===== src/rtl/config_pkg.sv =====
// Shared constants, field-offset helpers and FSM state type for the
// config-flit router.
package config_pkg;

  localparam logic [2:0] FT_WR  = 3'b100;
  localparam logic [2:0] FT_RD  = 3'b101;
  localparam logic [2:0] FT_RSP = 3'b110;
  localparam logic [2:0] FT_ERR = 3'b111;

  // Default field geometry (data | addr | target | pad | type, LSB first)
  localparam int CDW_DEF  = 21;
  localparam int CAW_DEF  = 15;
  localparam int ATW_DEF  = 3;
  localparam int FW_DEF   = 59;
  localparam int FTW_DEF  = 3;
  localparam int ADDR_LSB = CDW_DEF;
  localparam int TGT_LSB  = CDW_DEF + CAW_DEF;
  localparam int TYPE_LSB = FW_DEF - FTW_DEF;

  // Offsets for non-default geometries
  function automatic int addr_lsb(int cdw);
    return cdw;
  endfunction

  function automatic int tgt_lsb(int cdw, int caw);
    return cdw + caw;
  endfunction

  function automatic int type_lsb(int fw, int ftw);
    return fw - ftw;
  endfunction

  typedef enum logic [2:0] {
    S_IDLE,
    S_WR,
    S_RD,
    S_WAIT,
    S_RSP
  } cr_state_e;

endpackage


===== src/rtl/config_fifo.sv =====
// Synchronous FD x FW flit FIFO. A push into a full FIFO is accepted when a
// pop happens in the same cycle; otherwise it is dropped and ovf pulses.
module config_fifo #(
  parameter int FW = 59,
  parameter int FD = 4
) (
  input  logic          clk,
  input  logic          rst,
  input  logic          push,
  input  logic [FW-1:0] din,
  input  logic          pop,
  output logic [FW-1:0] head,
  output logic          full,
  output logic          empty,
  output logic          ovf
);

  localparam int AW = (FD > 1) ? $clog2(FD) : 1;

  logic [FW-1:0] mem [FD];
  logic [AW:0]   wp, rp;
  logic          do_push, do_pop;

  assign empty   = (wp == rp);
  assign full    = (wp[AW] != rp[AW]) && (wp[AW-1:0] == rp[AW-1:0]);
  assign do_pop  = pop && !empty;
  assign do_push = push && (!full || do_pop);
  assign ovf     = push && full && !do_pop;
  assign head    = mem[rp[AW-1:0]];

  always_ff @(posedge clk) begin
    if (rst) begin
      wp <= '0;
      rp <= '0;
    end else begin
      if (do_push) wp <= wp + 1'b1;
      if (do_pop)  rp <= rp + 1'b1;
    end
  end

  always_ff @(posedge clk) begin
    if (do_push) mem[wp[AW-1:0]] <= din;
  end

endmodule


===== src/rtl/config_router.sv =====
// Decodes config flits into per-target write/read strobes and returns read
// data (or an error for unknown targets) as response flits.
module config_router
  import config_pkg::*;
#(
  parameter int FW  = 59,
  parameter int FTW = 3,
  parameter int ATW = 3,
  parameter int CAW = 15,
  parameter int CDW = 21,
  parameter int NT  = 4,
  parameter int FD  = 4,
  parameter int RL  = 1
) (
  input  logic              clk_config,
  input  logic              rst,
  input  logic              spk_in_config_we,
  input  logic [FW-1:0]     spk_in_config_wdata,
  output logic              config_spk_in_credit,
  input  logic [NT-1:0]     tgt_busy,
  output logic [NT-1:0]     cfg_we,
  output logic [CAW-1:0]    cfg_waddr,
  output logic [CDW-1:0]    cfg_wdata,
  output logic [NT-1:0]     cfg_re,
  output logic [CAW-1:0]    cfg_raddr,
  input  logic [NT*CDW-1:0] cfg_rdata,
  input  logic              spk_out_conifg_full,
  output logic              config_spk_out_we,
  output logic [FW-1:0]     config_spk_out_wdata,
  output logic              ovf_err
);

  localparam int A_LSB = addr_lsb(CDW);
  localparam int T_LSB = tgt_lsb(CDW, CAW);
  localparam int Y_LSB = type_lsb(FW, FTW);
  localparam int CW    = (RL > 1) ? $clog2(RL) : 1;

  logic [FW-1:0]  head;
  logic           fifo_full, fifo_empty, fifo_ovf, pop;

  config_fifo #(.FW(FW), .FD(FD)) u_fifo (
    .clk   (clk_config),
    .rst   (rst),
    .push  (spk_in_config_we),
    .din   (spk_in_config_wdata),
    .pop   (pop),
    .head  (head),
    .full  (fifo_full),
    .empty (fifo_empty),
    .ovf   (fifo_ovf)
  );

  logic [FTW-1:0] h_type;
  logic [ATW-1:0] h_tgt;
  logic [CAW-1:0] h_addr;
  logic [CDW-1:0] h_data;
  logic           h_ok, h_busy;
  logic [NT-1:0]  h_oh;

  assign h_type = head[Y_LSB +: FTW];
  assign h_tgt  = head[T_LSB +: ATW];
  assign h_addr = head[A_LSB +: CAW];
  assign h_data = head[CDW-1:0];
  assign h_ok   = ({1'b0, h_tgt} < (ATW+1)'(NT));

  generate
    if (Y_LSB > T_LSB + ATW) begin : g_pad
      logic unused_pad;
      assign unused_pad = ^head[Y_LSB-1:T_LSB+ATW];
    end
  endgenerate

  cr_state_e      st, st_n;
  logic [CW-1:0]  cnt, cnt_n;
  logic [ATW-1:0] tgt_q, tgt_n;
  logic [CAW-1:0] addr_q, addr_n;
  logic [CDW-1:0] wd_q, wd_n, q_rdata;
  logic [NT-1:0]  we_q, we_n, re_q, re_n;
  logic           cred_q, owe_q, owe_n, ovf_q;
  logic [FW-1:0]  flit_q, flit_n;

  function automatic logic [FW-1:0] mk_flit(logic [FTW-1:0] ty, logic [ATW-1:0] t,
                                            logic [CAW-1:0] a, logic [CDW-1:0] d);
    logic [FW-1:0] f;
    f = '0;
    f[Y_LSB +: FTW] = ty;
    f[T_LSB +: ATW] = t;
    f[A_LSB +: CAW] = a;
    f[CDW-1:0]      = d;
    return f;
  endfunction

  always_comb begin
    h_busy = 1'b0;
    h_oh   = '0;
    for (int i = 0; i < NT; i++) begin
      if (h_tgt == ATW'(i)) begin
        h_busy  = tgt_busy[i];
        h_oh[i] = 1'b1;
      end
    end
  end

  always_comb begin
    q_rdata = '0;
    for (int i = 0; i < NT; i++) begin
      if (tgt_q == ATW'(i)) q_rdata = cfg_rdata[i*CDW +: CDW];
    end
  end

  // Response we is registered, so it reflects full as seen one cycle earlier.
  always_comb begin
    st_n   = st;
    cnt_n  = cnt;
    tgt_n  = tgt_q;
    addr_n = addr_q;
    wd_n   = wd_q;
    we_n   = '0;
    re_n   = '0;
    owe_n  = 1'b0;
    flit_n = flit_q;
    pop    = 1'b0;
    case (st)
      S_IDLE: begin
        if (!fifo_empty) begin
          if (!h_ok) begin
            pop = 1'b1;
            if (h_type == FTW'(FT_RD)) begin
              flit_n = mk_flit(FTW'(FT_ERR), h_tgt, h_addr, '0);
              owe_n  = !spk_out_conifg_full;
              st_n   = S_RSP;
            end
          end else if (!h_busy) begin
            pop    = 1'b1;
            tgt_n  = h_tgt;
            addr_n = h_addr;
            wd_n   = h_data;
            if (h_type == FTW'(FT_WR)) begin
              we_n = h_oh;
              st_n = S_WR;
            end else if (h_type == FTW'(FT_RD)) begin
              re_n = h_oh;
              st_n = S_RD;
            end
          end
        end
      end
      S_WR: st_n = S_IDLE;
      S_RD: begin
        cnt_n = '0;
        st_n  = S_WAIT;
      end
      S_WAIT: begin
        if (cnt == CW'(RL-1)) begin
          flit_n = mk_flit(FTW'(FT_RSP), tgt_q, addr_q, q_rdata);
          owe_n  = !spk_out_conifg_full;
          st_n   = S_RSP;
        end else begin
          cnt_n = cnt + 1'b1;
        end
      end
      S_RSP: begin
        if (owe_q) st_n = S_IDLE;
        else       owe_n = !spk_out_conifg_full;
      end
      default: st_n = S_IDLE;
    endcase
  end

  always_ff @(posedge clk_config) begin
    if (rst) begin
      st     <= S_IDLE;
      cnt    <= '0;
      tgt_q  <= '0;
      addr_q <= '0;
      wd_q   <= '0;
      we_q   <= '0;
      re_q   <= '0;
      cred_q <= 1'b0;
      owe_q  <= 1'b0;
      flit_q <= '0;
      ovf_q  <= 1'b0;
    end else begin
      st     <= st_n;
      cnt    <= cnt_n;
      tgt_q  <= tgt_n;
      addr_q <= addr_n;
      wd_q   <= wd_n;
      we_q   <= we_n;
      re_q   <= re_n;
      cred_q <= pop;
      owe_q  <= owe_n;
      flit_q <= flit_n;
      ovf_q  <= ovf_q | fifo_ovf;
    end
  end

  assign cfg_we               = we_q;
  assign cfg_waddr            = addr_q;
  assign cfg_wdata            = wd_q;
  assign cfg_re               = re_q;
  assign cfg_raddr            = addr_q;
  assign config_spk_in_credit = cred_q;
  assign config_spk_out_we    = owe_q;
  assign config_spk_out_wdata = flit_q;
  assign ovf_err              = ovf_q;

endmodule


===== config.mk =====
export PLATFORM = ihp-sg13g2
export DESIGN_NAME = config_router
export DESIGN_NICKNAME = d
export VERILOG_FILES = /design/src/rtl/config_pkg.sv /design/src/rtl/config_fifo.sv /design/src/rtl/config_router.sv
export SDC_FILE = /design/constraint.sdc
export NUM_CORES = 1
export LEC_CHECK = 0
export ABC_AREA = 1
export BUFFER_PORTS_ARGS = -buffer_cell sg13g2_buf_1
export CAP_MARGIN = 20
export CORE_ASPECT_RATIO = 0.5
export CORE_MARGIN = 24
export CORE_UTILIZATION = 45
export CTS_BUF_LIST = sg13g2_buf_8
export DETAILED_ROUTE_END_ITERATION = 6
export HOLD_SLACK_MARGIN = 0.15
export PLACE_DENSITY = 0.65
export SLEW_MARGIN = 40
export SYNTH_ARGS = -nofsm -noshare
export SYNTH_HDL_FRONTEND = slang
export SYNTH_SLANG_ARGS = --single-unit

===== constraint.sdc =====
create_clock -name clk_config -period 2.23 [get_ports clk_config]
set_clock_uncertainty 0.2 [all_clocks]
set_input_delay 0.1115 -clock clk_config [delete_from_list [all_inputs] [get_ports clk_config]]
set_output_delay 0.1115 -clock clk_config [all_outputs]
set_load 0.02 [all_outputs]

Yosys cells after proc, flatten, opt, wreduce, memory -nomap -nowiden:

Memory sizes are Yosys's and may differ from the RTL's. A register that Yosys moved wholly into a read port is not among the register bits.
Cells that the tools add are included.

* multiplexer cells: 42
* add/subtract/negate cells: 3
* $mul: 0
* bitwise operators: 7
* eq/ne operators: 22
* div/mod/pow operators: 0
* reductions and logical operators: 20
* order comparisons: 1
* shifts and indexed selects: 0

Operators with widths (count)
* $mux 59: 4
* $pmux 59 s2: 1
* $mux 21: 4
* $mux 3: 8
* $mux 1: 20
* $eq 3x2->1 const B: 6
* $pmux 3 s4: 1
* $ne 2x2->1 const B: 5
* $eq 3x3->1 const B: 3
* $logic_not 3->1: 3
* $reduce_or 7->1: 1
* $add 3x1->3 const B: 2
* $eq 3x1->1 const B: 2
* $ne 3x3->1 const B: 2
* $not 1->1: 6
* $reduce_and 6->1: 1
* $reduce_or 6->1: 1
* $logic_and 1x1->1: 5
* $reduce_and 5->1: 1
* $logic_not 1->1: 4
* $mux 2: 2
* $ne 4x4->1 const B: 1
* $reduce_and 4->1: 1
* $reduce_bool 2->1: 2
* other kinds (9): 9

* output and inout bits: 121
* memories kept: 1
* memory bits (writable): 236
* register bits after elaboration: 119
* latch bits: 0
* logic and storage cells: 109
* bits in read-only memories: 0

Memory list
* u_fifo.mem: words 4, width 59, read ports 1, clocked after Yosys merged registers in 1, write ports 1, RTL line config_fifo.sv:20 `logic [FW-1:0] mem [FD];`

Logic depth before layout (Yosys ltp):

* word-level depth: 14
* mapped depth: 19
* gate-level depth less buffers: 13

Cells and area by module:

Synthesis repeated with hierarchy kept, for this count alone.

* cell total of the unflattened synthesis: 2004
* area, all modules: 31637.5 sq um

Modules (own cells, without submodules)
* config_fifo: times used 1, sequential area each 11953.3 sq um, area each 22739.5 sq um, cells each 1439
* config_router: times used 1, sequential area each 4604.9 sq um, area each 8898.0 sq um, cells each 565

Least setup slack after synthesis:

OpenSTA, ideal clock, no wires.

* path type: flip-flop to flip-flop
* start: register (tool-made name)
* end: memory u_fifo.mem[1][0]
* period minus slack after synthesis: 1685 ps
* setup time: 119 ps
* slack: 545 ps
* cell stages (with the launch flop): 19
* path buffers: 6
* data arrival time: 1365 ps
* path through: dfrbpq_1 -> buf_8 -> inv_8 -> buf_16 -> nand3_1 -> nand2_2 -> inv_2 -> nor2_2 -> nand2_1 -> nor2b_2 -> nand3_1 -> buf_4 -> nand2_2 -> buf_8 -> nand3_1 -> buf_8 -> buf_8 -> nand2_2 -> nand2_1

RTL lines (RTL line)
* to (decl): config_fifo.sv:20

Worst setup path in the final report:

* start: register tgt_q[2]
* end: register flit_q[6] (netlist: config_spk_out_wdata[6])

* cells in the longest elaborated chain, start to end: 7

Ends and longest elaborated chain
* from (decl): RTL line config_router.sv:75 `logic [ATW-1:0] tgt_q, tgt_n;`
* from (signal assigned): RTL line config_router.sv:186 `tgt_q <= tgt_n;`
* $logic_not 3->1: RTL line config_router.sv:107 `if (tgt_q == ATW'(i)) q_rdata = cfg_rdata[i*CDW +: CDW];`
* $mux 21 (3 in series): RTL line config_router.sv:107
* $mux 21 *: RTL line config_router.sv:107
* $mux 59 *: RTL line config_router.sv:154 `if (cnt == CW'(RL-1)) begin`
* $pmux 59 s2 *: RTL line config_router.sv:123 `case (st)`
* to (signal assigned): RTL line config_router.sv:193 `flit_q <= flit_n;`
* to (decl): RTL line config_router.sv:80 `logic [FW-1:0] flit_q, flit_n;`

Every way passes the cells marked *; elsewhere a longest branch is shown, timed or not. The select of a mux whose other input is x is not followed.
A chain may end at the register's enable or synchronous reset.

==> metrics <==
Logic pwr share=32.6%; Hold Path Depth=2; Starting Density=46.6%; IO Count=about 270; Fillers=2706; final WL=63.1 mm; Vert. Die Dim=about 220 um; Place WS=0.0918 ns; full die area=83100 um2; root buffer cell=buf_8; clock transition at the registers of the reported paths=0.04 ns; maximum fanout along the worst path=8; CTS Buf Count=43; 1st-pass router iterations=5; tapcell count=0; Die W=384 um; share of cells above drive strength 1=7.93%; number of distinct library cells after synthesis=30; Final Hold Vio Count=0; FF+latch area=13200 um2; max-fanout violation count=0; Pwr Total=between 15 and 20 mW; worst path required time=2.18 ns; initial antenna violation count=0; Clock Latency Late Sink=~0.3 ns; status=finished clean; Syn Std Cell Area=about 25000 um2; Syn Area/Cell=16.3 um2; fin cells=2535; cells after synthesis=1559; largest net degree at the start of global routing=9; HPWL after detailed placement=43.7 mm; # rows=43; First DRT Iteration DRCs=732; vias in the first global route=14000; Net Switching=4.41 mW; CTS tree=done; PortBufs=237; Clock power frac=17.1%; relative slew slack=~81%; WP data arrival=2.07 ns; Net count, final=approximately 2700; Tcrit/Tclk final=95.0%; Metal3 wire length=~27 mm; dpl cells=2123; Metal4 WL=2.43 mm; vias=13700; # H-tree levels=3; core region area=54600 um2; total track usage=about 9.7%; kind of critical path=reg2reg; Avg WL per Cell=about 25 um; fmax=472 MHz; Area growth, synth to finish=40.7%; CTS Sinks=270; area leader, netlist=dfrbpq_1; Max-Cap Viols=0; top cells by area, synth=dfrbpq_1 (52%), nand2_1 (7.2%), a21oi_1 (6.2%), nand4_1 (5.4%), nand2_2 (4.7%); sequential fraction of the synthesis area=about 52%; gr ovfl total=0; RePlAce Congestion=0.610; Yosys warning total=1; Final min period=about 2.1 ns; pwr dens=474 nW/um2; routed vias/inst=between 5 and 6; number of synthesized register bits=270; Internal=12.6 mW; residual DRC count=0; r2r worst-path depth=8; number of diodes=0; Setup-failing EPs final=0; Seq pwr share=50.3%; antenna-violating nets left=0; multi-input logic area=9540 um2; Sw Ratio=25.9%; VDD IR max=10.3 mV; Crit. End Element=flip-flop; setup ws final=0.111 ns; worst-margin pin slew=0.464 ns; clock buffer depth=3; crit start category=flip-flop; WL Metal2=about 33 mm; top_reg_cell synth=dfrbpq_1; HP Class=reg2reg; first-pass GRT wire length=96.7 mm; area share of the largest cell type after synthesis=51.9%; Final Core Density=between 60% and 70%; fin. max-slew vios=0; P_leak=around 1400 nW
[critical path: stages, from the launching register on]
cell,delay (ns)
dfrbpq_1,0.19
inv_1,0.07
nand2_1,0.09
nor2_1,0.36
buf_1,0.27
a22oi_1,0.13
a21o_1,0.14
dlygate4sd3_1,0.40
a21oi_1,0.12
[final timing paths]
path	from	endpoint	slack, ns
worst min-delay path	cfg_wdata[10]	cfg_wdata[10]	0.15
worst max-delay path	tgt_q[2]	config_spk_out_wdata[6]	0.11
worst max register to register	tgt_q[2]	config_spk_out_wdata[6]	0.11
worst min register to register	cfg_wdata[10]	cfg_wdata[10]	0.15
[layer usage]
layer   up-vias  share of wire (%)  GRT usage [%]
Metal5        -             0.0095              0
Metal4        4                3.9          0.136
Metal3      393                 44           15.5
Metal2     6124                 53           23.9
Metal1     7159                  -              -
[sequential cells by signal (all words and copies together), names as in the netlist, named ones only]
name                  count
cfg_raddr                15
cfg_re                    4
cfg_wdata                21
cfg_we                    4
config_spk_in_credit      1
config_spk_out_wdata     41
config_spk_out_we         1
ovf_err                   1
st                        3
tgt_q                     3
u_fifo.mem              168
u_fifo.rp                 3
u_fifo.wp                 3
[cell usage after synthesis, types with 3 or more instances]
cell type / count
mux2_1: 21
a21oi_1: 174
a22oi_1: 57
buf_1: 111
nor2_2: 4
o21ai_1: 124
nand3_1: 21
buf_2: 18
a21o_1: 21
nor2_1: 56
nand4_1: 127
nor2b_1: 11
nand2_2: 110
nand3b_1: 4
inv_1: 99
xnor2_1: 4
dfrbpq_1: 270
nor3_1: 9
buf_4: 3
buf_8: 26
nand2b_1: 15
nand2_1: 253
buf_16: 11
[layout make-up]
class	count	share of cell area (%)
Multi-Input combinational cell	1016	26.6
Clock inverter	1	0.0203
Clock buffer	49	3.23
Sequential cell	270	36.9
Tie cell	287	5.81
Timing Repair Buffer	810	25.8
Inverter	102	1.63
[logic make-up after synthesis]
logic type             synth area share [%]
AND/OR/NAND/NOR                        21.5
AO/OA/AOI/OAI                          14.1
buffers and inverters                  10.6
flip-flops                             51.9
multiplexers                           1.50
XOR/XNOR                              0.228
other                                0.0570
[through the flow]
stage	hold slack (ns)	setup TNS, ns	area [um2]
3_3_place_gp	0.0615	0	28800
4_1_cts	0.151	0	35700
3_5_place_dp	0.0625	0	28800
5_1_grt	0.165	-0.105	35800
6_report	0.147	0	35800
2_1_floorplan	-0.0278	0	27500
[cells in the final DEF (no fill, tap or decap), types with 99 or more instances in the layout]
| master | n |
|---|---|
| nand2_1 | 253 |
| buf_1 | 429 |
| nand2_2 | 110 |
| o21ai_1 | 124 |
| dlygate4sd3_1 | 354 |
| a21oi_1 | 174 |
| nand4_1 | 127 |
| tiehi | 270 |
| dfrbpq_1 | 269 |
| inv_1 | 99 |
[power groups by stage]
stage / Combinational, mW / Clock [mW] / Sequential [mW]
floorplan: 2.72 / 0 / 8.71
global placement: 3.77 / 0 / 8.70
detailed placement: 3.83 / 0 / 8.72
CTS: 5.45 / 2.92 / 8.52
global route: 6.08 / 3.11 / 8.64
finish: 5.54 / 2.90 / 8.55
[repair_timing]
item,CTS,global route
endpoints found under the hold margin,245,0
setup buffers,0,8
hold buffers,354,0
gates resized for setup,0,11
endpoints found under the setup margin,0,85
No activity file was read; power rests on OpenSTA's default activity.
